--- config.mk ---
export PLATFORM = ihp-sg13g2
export DESIGN_NAME = stats_frame_reader
export DESIGN_NICKNAME = d
export VERILOG_FILES = /design/src/rtl/stats_frame_reader_pkg.sv /design/src/rtl/stats_frame_mux.sv /design/src/rtl/stats_frame_reader.sv
export SDC_FILE = /design/constraint.sdc
export NUM_CORES = 1
export LEC_CHECK = 0
export CORE_AREA = 20 20 130 133
export DETAILED_ROUTE_END_ITERATION = 10
export DIE_AREA = 0 0 150 153
export DONT_BUFFER_PORTS = 1
export PLACE_DENSITY_LB_ADDON = 0.3
export REMOVE_ABC_BUFFERS = 1
export SLEW_MARGIN = 5
export SYNTH_ARGS = -nofsm -noshare
export SYNTH_HDL_FRONTEND = slang
export SYNTH_SLANG_ARGS = --single-unit
--- constraint.sdc ---
create_clock -name clk -period 5.4 [get_ports clk]
set_clock_uncertainty 0.05 [all_clocks]
set_input_delay 0.54 -clock clk [delete_from_list [all_inputs] [get_ports clk]]
set_output_delay 0.54 -clock clk [all_outputs]
set_load 0.02 [all_outputs]
--- src/rtl/stats_frame_reader_pkg.sv ---
// rtl/stats_frame_reader_pkg.sv - shared frame layout, FSM states and byte helpers for the stats frame link
package stats_frame_reader_pkg;

  localparam int          FRAME_LEN      = 10;
  localparam logic [7:0]  DEFAULT_HEADER = 8'hA5;

  typedef enum logic [1:0] {
    IDLE   = 2'd0,
    SEND   = 2'd1,
    FINISH = 2'd2
  } state_t;

  localparam logic [3:0] IDX_HDR    = 4'd0;
  localparam logic [3:0] IDX_I_HI   = 4'd1;
  localparam logic [3:0] IDX_I_LO   = 4'd2;
  localparam logic [3:0] IDX_R_HI   = 4'd3;
  localparam logic [3:0] IDX_R_LO   = 4'd4;
  localparam logic [3:0] IDX_J_HI   = 4'd5;
  localparam logic [3:0] IDX_J_LO   = 4'd6;
  localparam logic [3:0] IDX_CLK_HI = 4'd7;
  localparam logic [3:0] IDX_CLK_LO = 4'd8;
  localparam logic [3:0] IDX_CSUM   = 4'(FRAME_LEN - 1);

  // Counters arrive zero-extended to 16 bits so hi/lo bytes are plain slices.
  function automatic logic [7:0] frame_csum(input logic [15:0] a, input logic [15:0] b,
                                            input logic [15:0] c, input logic [15:0] d);
    return a[15:8] + a[7:0] + b[15:8] + b[7:0] + c[15:8] + c[7:0] + d[15:8] + d[7:0];
  endfunction

endpackage

--- src/rtl/stats_frame_mux.sv ---
// rtl/stats_frame_mux.sv - combinational frame byte selector driven by the byte index
module stats_frame_mux
  import stats_frame_reader_pkg::*;
#(
  parameter int         CW     = 11,
  parameter logic [7:0] HEADER = DEFAULT_HEADER
) (
  input  logic [CW-1:0] i_snap_i,
  input  logic [CW-1:0] i_snap_r,
  input  logic [CW-1:0] i_snap_j,
  input  logic [CW-1:0] i_snap_clk,
  input  logic [3:0]    i_idx,
  input  logic [7:0]    i_csum,
  output logic [7:0]    o_data
);

  logic [15:0] w_i;
  logic [15:0] w_r;
  logic [15:0] w_j;
  logic [15:0] w_clk;

  assign w_i   = 16'(i_snap_i);
  assign w_r   = 16'(i_snap_r);
  assign w_j   = 16'(i_snap_j);
  assign w_clk = 16'(i_snap_clk);

  always_comb begin
    o_data = 8'h00;
    case (i_idx)
      IDX_HDR:    o_data = HEADER;
      IDX_I_HI:   o_data = w_i[15:8];
      IDX_I_LO:   o_data = w_i[7:0];
      IDX_R_HI:   o_data = w_r[15:8];
      IDX_R_LO:   o_data = w_r[7:0];
      IDX_J_HI:   o_data = w_j[15:8];
      IDX_J_LO:   o_data = w_j[7:0];
      IDX_CLK_HI: o_data = w_clk[15:8];
      IDX_CLK_LO: o_data = w_clk[7:0];
      IDX_CSUM:   o_data = i_csum;
      default:    o_data = 8'h00;
    endcase
  end

endmodule

--- src/rtl/stats_frame_reader.sv ---
// rtl/stats_frame_reader.sv - snapshots the instruction-class counters and streams them as a 10-byte frame
module stats_frame_reader
  import stats_frame_reader_pkg::*;
#(
  parameter int         CW     = 11,
  parameter logic [7:0] HEADER = DEFAULT_HEADER
) (
  input  logic          clk,
  input  logic          reset,
  input  logic          start,
  input  logic [CW-1:0] i_cnt,
  input  logic [CW-1:0] r_cnt,
  input  logic [CW-1:0] j_cnt,
  input  logic [CW-1:0] clk_cnt,
  output logic [7:0]    out_data,
  output logic          out_valid,
  input  logic          out_ready,
  output logic          busy,
  output logic          done
);

  state_t        r_state;
  state_t        w_next_state;
  logic [3:0]    r_idx;
  logic [3:0]    w_next_idx;
  logic          w_capture;
  logic [CW-1:0] r_snap_i;
  logic [CW-1:0] r_snap_r;
  logic [CW-1:0] r_snap_j;
  logic [CW-1:0] r_snap_clk;
  logic [7:0]    w_csum;
  logic [7:0]    w_mux_data;

  always_ff @(posedge clk or posedge reset) begin
    if (reset) begin
      r_state    <= IDLE;
      r_idx      <= 4'd0;
      r_snap_i   <= '0;
      r_snap_r   <= '0;
      r_snap_j   <= '0;
      r_snap_clk <= '0;
    end else begin
      r_state <= w_next_state;
      r_idx   <= w_next_idx;
      if (w_capture) begin
        r_snap_i   <= i_cnt;
        r_snap_r   <= r_cnt;
        r_snap_j   <= j_cnt;
        r_snap_clk <= clk_cnt;
      end
    end
  end

  // Outputs decode from state only, so an asynchronous reset clears them at once.
  always_comb begin
    w_next_state = r_state;
    w_next_idx   = r_idx;
    w_capture    = 1'b0;
    out_valid    = 1'b0;
    busy         = 1'b0;
    done         = 1'b0;
    case (r_state)
      IDLE: begin
        if (start) begin
          w_next_state = SEND;
          w_next_idx   = IDX_HDR;
          w_capture    = 1'b1;
        end
      end
      SEND: begin
        out_valid = 1'b1;
        busy      = 1'b1;
        if (out_ready) begin
          if (r_idx == IDX_CSUM) begin
            w_next_state = FINISH;
          end else begin
            w_next_idx = r_idx + 4'd1;
          end
        end
      end
      FINISH: begin
        busy         = 1'b1;
        done         = 1'b1;
        w_next_state = IDLE;
      end
      default: begin
        w_next_state = IDLE;
      end
    endcase
  end

  assign w_csum = frame_csum(16'(r_snap_i), 16'(r_snap_r), 16'(r_snap_j), 16'(r_snap_clk));

  stats_frame_mux #(
    .CW     (CW),
    .HEADER (HEADER)
  ) u_mux (
    .i_snap_i   (r_snap_i),
    .i_snap_r   (r_snap_r),
    .i_snap_j   (r_snap_j),
    .i_snap_clk (r_snap_clk),
    .i_idx      (r_idx),
    .i_csum     (w_csum),
    .o_data     (w_mux_data)
  );

  assign out_data = (r_state == SEND) ? w_mux_data : 8'h00;

endmodule

# ---- After elaboration in Yosys (flattened, before gate mapping)
# Index checks and enable logic that the tools add are counted.
dict set report word_totals {
  register_bits 50
  output_inout_bits 11
  in_bits 48
}
dict set report classes {
  mux 15
  reduce_logical 6
  add_sub_neg 8
  eq_ne 15
}
# operator n
set ops {}
lappend ops {{one-hot mux 8 bit (10 select lines)} 1}
lappend ops {{adder 8 x 3 -> 8 bit} 3}
lappend ops {{adder 8 bit} 3}
lappend ops {{== test 4 x 3 -> 1 bit (second input constant)} 4}
lappend ops {{2-to-1 mux 4 bit} 3}
lappend ops {{adder 3 x 8 -> 8 bit} 1}
lappend ops {{== test 4 x 2 -> 1 bit (second input constant)} 2}
lappend ops {{== test 4 bit (second input constant)} 2}
lappend ops {{2-to-1 mux 8 bit} 1}
lappend ops {{inequality test 2 bit (second input constant)} 4}
lappend ops {{one-hot mux 4 bit (2 select lines)} 1}
lappend ops {{2-to-1 mux 2 bit} 3}
lappend ops {{2-to-1 mux 1 bit} 5}
lappend ops {{adder 4 x 1 -> 4 bit (second input constant)} 1}
lappend ops {{== test 4 x 1 -> 1 bit (second input constant)} 1}
lappend ops {{zero test 4 bit} 1}
lappend ops {{one-hot mux 2 bit (2 select lines)} 1}
lappend ops {{AND reduction 4 bit} 1}
lappend ops {{AND reduction 3 bit} 1}
lappend ops {{== test 2 x 1 -> 1 bit (second input constant)} 1}
lappend ops {{== test 2 bit (second input constant)} 1}
lappend ops {{zero test 2 bit} 1}
lappend ops {{nonzero test 2 bit} 1}
lappend ops {{OR reduction 2 bit} 1}

# ---- Depth between registers and ports, before layout
# Gate-level depths: netlist of run 1.
dict set report logic_depth {
  ltp_word 9
  ltp_mapped 16
  mapped_depth_nobuf 12
}

# ---- By module
# Synthesis of run 1 repeated with hierarchy kept, for this count alone.
dict set report hier_totals {
  cells_unflattened 489
  hier_area_um2 7527.5
}
# module area_per_inst_um2 seq_area_each_um2 cells_each instances
set by_module_without_submodules {}
lappend by_module_without_submodules {stats_frame_reader 6509.8 2449.4 409 1}
lappend by_module_without_submodules {stats_frame_mux 1017.6 0.0 80 1}

# ---- Worst setup path before layout of run 1
# Ideal clock, no wire load.
dict set report synth_timing {
  path_kind {register -> output}
  startpoint {register r_snap_i[2]}
  endpoint {output out_data[7]}
  path_stages_with_launch 15
  slack_ns 2.770
  n_path_buf 2
  required_time_ns 4.810
  arrival_ns 2.040
  cell_sequence {dfrbpq_1 > buf_8 > xnor2_1 > xor2_1 > nor3_1 > or4_1 > or3_2 > and3_2 > nor2b_2 > a221oi_1 > and2_1 > buf_4 > a21o_1 > a21oi_1 > nand3b_1}
}
dict set report synth_via {
  elab_chain_len 9
}
# element line
set synth_rtl {}
lappend synth_rtl {{from (decl)} stats_frame_reader.sv:27} ;# logic [CW-1:0] r_snap_i;
lappend synth_rtl {{from (signal assigned)} stats_frame_reader.sv:46} ;# r_snap_i <= i_cnt;
lappend synth_rtl {{adder 3 x 8 -> 8 bit} stats_frame_reader_pkg.sv:27} ;# return a[15:8] + a[7:0] + b[15:8] + b[7:0] + c[15:8] + c[7:0] + d[15:8] + d[7:0];
lappend synth_rtl {{adder 8 x 3 -> 8 bit} stats_frame_reader_pkg.sv:27}
lappend synth_rtl {{adder 8 bit} stats_frame_reader_pkg.sv:27}
lappend synth_rtl {{adder 8 x 3 -> 8 bit} stats_frame_reader_pkg.sv:27}
lappend synth_rtl {{adder 8 bit} stats_frame_reader_pkg.sv:27}
lappend synth_rtl {{adder 8 x 3 -> 8 bit} stats_frame_reader_pkg.sv:27}
lappend synth_rtl {{adder 8 bit} stats_frame_reader_pkg.sv:27}
lappend synth_rtl {{one-hot mux 8 bit (10 select lines)} stats_frame_mux.sv:29} ;# case (i_idx)
lappend synth_rtl {{2-to-1 mux 8 bit} stats_frame_reader.sv:107} ;# assign out_data = (r_state == SEND) ? w_mux_data : 8'h00;
lappend synth_rtl {{to (decl)} stats_frame_reader.sv:15} ;# output logic [7:0] out_data,
# Every way passes these cells.

# ---- Worst setup path after layout of run 1
dict set report layout_timing {
  startpoint {register r_snap_i[9]}
  endpoint {output out_data[6]}
}
# Same word-level chain as after synthesis.

==> results.json, run 1 <==
{
  "syn_inst": 469,
  "postRouteAntennaNets": 0,
  "rsz0062_at_grt": "no",
  "numClockSinks": 50,
  "drc_errors": 0,
  "via_per_inst": 6.81,
  "clkTransAtPathRegs_ns": 0.05,
  "hold_violations": 0,
  "synth_most_common_cell": "dfrbpq_1",
  "antenna_cells": 0,
  "first_global_vias": 3230,
  "drt_first_pass_iters": 4,
  "die_h_um": 153,
  "whs_endpoint": "r_snap_i[7]",
  "synth-main-ff-cell": "dfrbpq_1",
  "worst_slew_pin_slew_ns": 0.401,
  "vias": 3248,
  "critPathKind": "reg2out",
  "htreeDepth": 3,
  "hp-start": "r_snap_i[7]",
  "r2r-start": "r_state[0]",
  "holdWs_ns": 0.294,
  "root_buffer": "buf_4",
  "yosysTopAreaCellShare_pct": 34.5,
  "cts_setup_buffers": 0,
  "final_nets": 521,
  "crit_arrival_ns": 2.62,
  "drive_above_1_share_pct": 3.56,
  "fin_crit_sh_pct": 59.5,
  "reg2reg_depth": 5,
  "hold_class": "reg2reg",
  "drt_wl_total_um": 12900,
  "taps": 0,
  "ys_seq_area_share_pct": 34.5,
  "fill_cells": 657,
  "die_w_um": 150,
  "wl_per_cell_um": 27.0,
  "maxSlewViolCount": 0,
  "synthTopCellsByArea": "dfrbpq_1, mux2_1, xnor2_1, o21ai_1, a21oi_1",
  "cts_hold_buf": 0,
  "rows": 29,
  "place_area_um2": 7000,
  "gr-total-overflow": 0,
  "min_period_ns": 3.21,
  "syn_area_um2": 7100,
  "design.core.area_um2": 12000,
  "fmax_mhz": 311,
  "end_kind": "output port",
  "cts_made_buffers": 9,
  "start_kind": "flip-flop",
  "synth_common_cells": "dfrbpq_1, mux2_1, xnor2_1",
  "r2r_slack_ns": 3.76,
  "hpwl_um": 10200,
  "start_util_pct": 59.2,
  "yosysTopAreaCell": "dfrbpq_1",
  "grt_pass1_wl_um": 20400,
  "die_area_um2": 23000,
  "drt_iter0_drc": 187,
  "clock_latency_ns": 0.23,
  "ys_warn_count": 1,
  "drv_fanout": 0,
  "stdcell_area_um2": 7160,
  "portBuffers": 0,
  "boundaryPins": 59,
  "groute.usage.overall_pct": 7.79,
  "holdPathStages": 2,
  "antenna_found_initial": 0,
  "clockBufferDepth": 2,
  "grt_max_degree": 9,
  "ys_ff_latch": 50,
  "cp.required_ns": 4.81,
  "synthToLayoutAreaGrowth_pct": 0.869,
  "avgSynthCellArea_um2": 15.1,
  "path_max_fanout": 7,
  "tns_ns": 0,
  "timing.rr.end": "r_snap_clk[2]",
  "cts_resized": 0,
  "setup_viol": 0,
  "status": "finished clean",
  "place_congestion": 0.497,
  "yosys.cell_types.count": 35,
  "drv_cap": 0,
  "relSlewSlack_pct": 84.0,
  "cts_tree": "done"
}
[registers in the layout (all words and copies together), names as in the netlist]
register	count
r_snap_clk	11
r_snap_i	11
r_snap_j	11
r_snap_r	11
r_idx	4
r_state	2
[layout make-up]
| class | instances | area, µm² | share of cell area, % |
|---|---|---|---|
| clock buffers | 9 | 131 | 1.82 |
| clock inverters | 6 | 32.7 | 0.456 |
| inverters | 17 | 92.5 | 1.29 |
| multi-input cells | 374 | 4300 | 60.1 |
| flip-flops and latches | 50 | 2450 | 34.2 |
| repair buffers | 21 | 152 | 2.13 |
[per-layer routing]
metal / wire length [µm] / track usage, %
Metal2: 6760 / 20.2
Metal5: 62 / 0
Metal3: 5390 / 11.8
Metal4: 644 / 0
[cell families (layout without fill, tap and decap cells)]
kind of cell | after synthesis | in the layout | share of synthesized area [%]
AO/OA/AOI/OAI | 113 | 113 | 16.0
buffers and inverters | 45 | 53 | 4.88
AND/OR/NAND/NOR | 148 | 148 | 17.9
flip-flops | 50 | 50 | 34.5
XOR/XNOR | 60 | 60 | 12.3
multiplexers | 53 | 53 | 14.4
[through the flow]
stage / utilization (%) / instances / setup slack, ns
after floorplan: - / 441 / 2.02
final: 59.7 / 477 / 2.19
after CTS: 59.7 / 477 / 2.19
after global routing: 59.7 / 477 / 1.97
after global placement: 58.3 / 462 / 2.62
after detailed placement: 58.3 / 462 / 2.48
[layout by cell type, fill, tap and decap left out]
master,n
a21o_1,10
a21oi_1,38
a21oi_2,1
a221oi_1,8
a22oi_1,14
and2_1,9
and3_1,1
and3_2,1
buf_1,21
buf_4,9
dfrbpq_1,50
inv_1,23
mux2_1,48
mux2_2,2
mux4_1,3
nand2_1,42
nand2_2,1
nand2b_1,9
nand3_1,14
nand3b_1,2
nand4_1,4
nor2_1,37
nor2b_1,5
nor2b_2,1
nor3_1,10
nor4_2,1
o21ai_1,42
or2_1,4
or3_1,4
or3_2,1
or4_1,2
xnor2_1,46
xor2_1,14
[worst max-delay path by stage]
stage | endpoint | slack [ns] | from | cells past startpoint
after floorplan | r_snap_i[2] | 2.02 | start | 3
after detailed placement | out_data[6] | 2.48 | r_snap_i[9] | 12
final | out_data[6] | 2.19 | r_snap_i[9] | 12
after global routing | out_data[6] | 1.97 | r_snap_i[9] | 12
after CTS | out_data[6] | 2.19 | r_snap_i[9] | 12
after global placement | out_data[6] | 2.62 | r_snap_i[9] | 12
[worst max-delay path, stage by stage (launching register included)]
cell and delay [ns]:
dfrbpq_1 0.22, o21ai_1 0.28, and2_1 0.22, xnor2_1 0.12, xnor2_1 0.15, xnor2_1 0.25, nand3_1 0.25, nor3_1 0.16
a221oi_1 0.08, and2_1 0.14, a221oi_1 0.19, mux2_1 0.21, o21ai_1 0.12
Power of run 1 is left out: the tool's default activity adds up to more than one toggle a clock period on the data nets, which glitch-free logic cannot reach.
==> run 2: changes to the inputs <==
- ABC_AREA: not set -> 1
- CORE_AREA: 20 20 130 133 -> 20 20 127 130
- DIE_AREA: 0 0 150 153 -> 0 0 147 150
- clock period: 5.4 -> 2.94 ns (I/O delays scaled with it)
==> results.json, run 2 <==
{
  "yosysTopAreaCell": "dfrbpq_1",
  "setup_viol": 0,
  "drc_errors": 0,
  "clkTransAtPathRegs_ns": 0.05,
  "hold_violations": 0,
  "die_area_um2": 22100,
  "maxSlewViolCount": 0,
  "synthTopCellsByArea": "dfrbpq_1, nand2_1, a21oi_1, nor2_1, nand3_1",
  "endpoint": "out_data[6]",
  "numClockSinks": 50,
  "dp_slack_ns": 0.528,
  "groute.usage.overall_pct": 7.82,
  "gr-total-overflow": 0,
  "vias": 3131,
  "grt_pass1_wl_um": 19200,
  "min_period_ns": 2.63,
  "drt_wl_total_um": 12200,
  "layout_commonest_cell": "nand2_1",
  "wl_per_cell_um": 23.7,
  "design.core.area_um2": 11300,
  "final_cell_mix": "nand2_1, inv_1, dfrbpq_1",
  "syn_area_um2": 6410,
  "cts_made_buffers": 9,
  "cts_hold_buf": 0,
  "reg2reg_depth": 10,
  "drive_above_1_share_pct": 10.1,
  "grt_max_degree": 9,
  "syn_inst": 484,
  "ys_seq_area_share_pct": 38.2,
  "synthToLayoutAreaGrowth_pct": 4.22,
  "relSlewSlack_pct": 78.1,
  "antenna_found_initial": 0,
  "fill_cells": 641,
  "r2r_slack_ns": 1.26,
  "htreeDepth": 3,
  "drt_iter0_drc": 231,
  "critPathKind": "reg2out",
  "worst_slew_pin_slew_ns": 0.550,
  "fmax_mhz": 380,
  "synth-main-ff-cell": "dfrbpq_1",
  "fin_crit_sh_pct": 89.5,
  "drv_fanout": 0,
  "rsz0062_at_grt": "no",
  "synth_most_common_cell": "nand2_1",
  "die_w_um": 147,
  "yosys.cell_types.count": 29,
  "hpwl_um": 10000,
  "start_kind": "flip-flop",
  "start_util_pct": 56.8,
  "avgSynthCellArea_um2": 13.2,
  "cp-startpoint": "r_snap_i[1]",
  "end_kind": "output port",
  "final_nets": 558,
  "hold_class": "in2reg",
  "antenna_cells": 0,
  "place_congestion": 0.495,
  "yosysTopAreaCellShare_pct": 38.2,
  "clockBufferDepth": 2,
  "via_per_inst": 6.09,
  "drt_first_pass_iters": 4,
  "setup_ws_ns": 0.310,
  "drv_cap": 0,
  "crit_arrival_ns": 2.29,
  "first_global_vias": 3070,
  "root_buffer": "buf_4",
  "portBuffers": 0,
  "r2r-start": "r_state[1]",
  "ys_warn_count": 1,
  "taps": 0,
  "cts_tree": "done",
  "cp.required_ns": 2.60,
  "timing.rr.end": "r_idx[3]",
  "ys_ff_latch": 50,
  "synth_common_cells": "nand2_1, inv_1, dfrbpq_1",
  "holdWs_ns": 0.0898,
  "postRouteAntennaNets": 0,
  "rows": 28,
  "boundaryPins": 59,
  "status": "finished clean",
  "tns_ns": 0,
  "fin_util_pct": 59.2,
  "die_h_um": 150,
  "path_max_fanout": 5,
  "clock_latency_ns": 0.23
}
## run 2: changes by cell type in the layout (fill, tap and decap cells not counted), sizes merged, moves of 21 or more
cell	delta
xnor2	-22
o21ai	-21
inv	+50
nand3	+25
mux2	-34
nand2	+45
## run 2: layout make-up
cell class / instances / area [µm²] / area share (%)
inverters: 67 / 386 / 5.78
flip-flops and latches: 50 / 2450 / 36.7
repair buffers: 25 / 181 / 2.72
clock inverters: 6 / 32.7 / 0.489
clock buffers: 9 / 131 / 1.96
multi-input cells: 357 / 3500 / 52.4
## run 2: kinds of logic (layout without fill, tap and decap cells)
kind of cell	count (synthesis)	in the layout	share of synthesized area [%]
mux	16	16	4.53
buf+inv	77	107	7.19
simple gates	217	217	28.7
flops	50	50	38.2
xor+xnor	30	30	6.79
compound gates	94	94	14.6
## run 2: through the flow
stage               cells  cell area (µm²)
floorplan             474             6340
global placement      497             6500
detailed placement    497             6500
CTS                   512             6670
global route          514             6680
finish                514             6680
## run 2: worst min-delay path by stage
stage	from	end	slack (ns)	cells past startpoint
2_1_floorplan	r_snap_r[0]	r_snap_r[0]	0.24	2
3_5_place_dp	r_snap_j[0]	r_snap_j[0]	0.26	2
3_3_place_gp	r_snap_i[4]	r_snap_i[4]	0.26	2
6_report	out_ready	r_state[0]	0.09	1
4_1_cts	out_ready	r_state[0]	0.08	1
5_1_grt	out_ready	r_state[0]	0.05	1
## run 2: what timing repair did
item	4_1_cts	5_1_grt
setup endpoints to repair	0	1
setup buffers	0	2
gates resized for setup	0	0
## run 2: per-layer routing
metal   routed length, µm  track usage [%]  vias up
Metal4                379                0        2
Metal3               5450             12.4       62
Metal1                  -                -     1684
Metal2               6340             19.9     1383
Metal5                 16                0        -
## run 2: critical path, stage by stage (launching register included)
cell      delay [ns]
dfrbpq_1        0.26
nor2_2          0.06
o21ai_1         0.15
nand3_1         0.15
nand2_1         0.08
nand2_2         0.05
nand3_1         0.07
nand3_1         0.15
nand2_2         0.08
nand2_2         0.06
nand3_1         0.06
nand3_1         0.15
o21ai_1         0.18
nand2_2         0.08
nand2_2         0.05
nand2_2         0.06
nand2_2         0.05
xnor2_1         0.07
o21ai_1         0.25
Power of run 2 is left out for the same reason.
==> run 3: changes to the inputs <==
- CORE_AREA: 20 20 127 130 -> 22 22 129 132
- DIE_AREA: 0 0 147 150 -> 0 0 151 154
==> results.json, run 3 (synthesis gave the netlist of run 2 again) <==
{
  "relSlewSlack_pct": 81.5,
  "root_buffer": "buf_4",
  "worst_slew_pin_slew_ns": 0.463,
  "boundaryPins": 59,
  "fin_crit_sh_pct": 89.4,
  "clockBufferDepth": 2,
  "path_max_fanout": 5,
  "rsz0062_at_grt": "no",
  "groute.usage.overall_pct": 7.42,
  "setup_viol": 0,
  "antenna_cells": 0,
  "cp_slowest_stage_delay_ns": 0.26,
  "die_h_um": 154,
  "first_global_vias": 3054,
  "cp.required_ns": 2.60,
  "fmax_mhz": 380,
  "slowest_stage": "dfrbpq_1",
  "holdWs_ns": 0.0882,
  "maxSlewViolCount": 0,
  "r2r_slack_ns": 1.43,
  "dp_slack_ns": 0.584,
  "grt_pass1_wl_um": 19200,
  "critPathBufInv": 0,
  "hpwl_um": 10200,
  "via_per_inst": 6.02,
  "drive_above_1_share_pct": 10.2,
  "setup_ws_ns": 0.310,
  "wl_metal2_um": 6370,
  "wl_per_cell_um": 24.0,
  "start_kind": "flip-flop",
  "place_congestion": 0.498,
  "cts_resized": 0,
  "route.metal4.wl_um": 396,
  "crit_arrival_ns": 2.29,
  "numClockSinks": 50,
  "min_period_ns": 2.63,
  "taps": 0,
  "hold_class": "in2reg",
  "vias": 3070,
  "antenna_found_initial": 0,
  "cts_hold_buf": 0,
  "htreeDepth": 3,
  "die_w_um": 151,
  "postRouteAntennaNets": 0,
  "drt_iter0_drc": 183,
  "drv_fanout": 0,
  "drc_errors": 0,
  "status": "finished clean",
  "drt_first_pass_iters": 4,
  "start_util_pct": 56.8,
  "hold_violations": 0,
  "layout_commonest_cell": "nand2_1",
  "critPathKind": "reg2out",
  "synthToLayoutAreaGrowth_pct": 3.76,
  "clock_latency_ns": 0.24,
  "gr-total-overflow": 0,
  "wl_metal3_um": 5460,
  "cts_setup_buffers": 0,
  "path_cells": "xnor2_1 > nand2_1 > nand3_1 > nand3_1 > nand3_1 > nand3_1 > nand2_2 > nand2_2 > nand3_1 > nand3_1 > o21ai_1 > nand2_2 > nand2_2 > nand2_2 > nand2_2 > xnor2_1 > o21ai_1",
  "drt_wl_total_um": 12200,
  "final_cell_mix": "nand2_1, inv_1, dfrbpq_1",
  "rows": 28,
  "die_area_um2": 23300,
  "final_nets": 554,
  "design.core.area_um2": 11300,
  "clkTransAtPathRegs_ns": 0.05,
  "cts_tree": "done",
  "grt_max_degree": 9,
  "cts_made_buffers": 9,
  "end_kind": "output port",
  "tns_ns": 0,
  "crit_family": "simple AND/OR/NAND/NOR gates",
  "portBuffers": 0,
  "drv_cap": 0
}
[run 3: per-stage QoR]
stage	area, µm²	std cells	util (%)
floorplan	6340	474	-
global placement	6490	495	57.5
detailed placement	6490	495	57.5
CTS	6650	510	59.0
global route	6650	510	59.0
finish	6650	510	59.0
[run 3: worst register-to-register path, delay by kind of cell (launching register included)]
kind | cells | stage delay, ns
AO/OA/AOI/OAI | 3 | 0.31
AND/OR/NAND/NOR | 2 | 0.37
flip-flops | 1 | 0.20
buffers and inverters | 4 | 0.45
[run 3: path summary, 6_finish.rpt]
kind | from | endpoint | cells past startpoint
max in group asynchronous | reset | r_snap_j[1] | 4
max | r_snap_i[2] | out_data[6] | 17
min reg2reg | r_snap_r[0] | r_snap_r[0] | 2
max reg2reg | r_state[1] | r_idx[3] | 9
min in group asynchronous | reset | r_state[0] | 1
min | out_ready | r_state[0] | 1
[run 3: cell type report]
class,instances,area (µm²)
Multi-Input combinational cell,357,3500
Clock inverter,6,32.7
Clock buffer,9,131
Timing Repair Buffer,21,152
Fill cell,639,4630
Inverter,67,386
Sequential cell,50,2450
[run 3: per-layer routing]
layer | vias to the layer above | share of wire, % | global-route usage [%]
Metal5 | - | 0 | 0
Metal4 | 0 | 3.2 | 0
Metal3 | 64 | 45 | 11.7
Metal2 | 1336 | 52 | 18.6
Metal1 | 1670 | - | -
Power of run 3 is left out for the same reason.
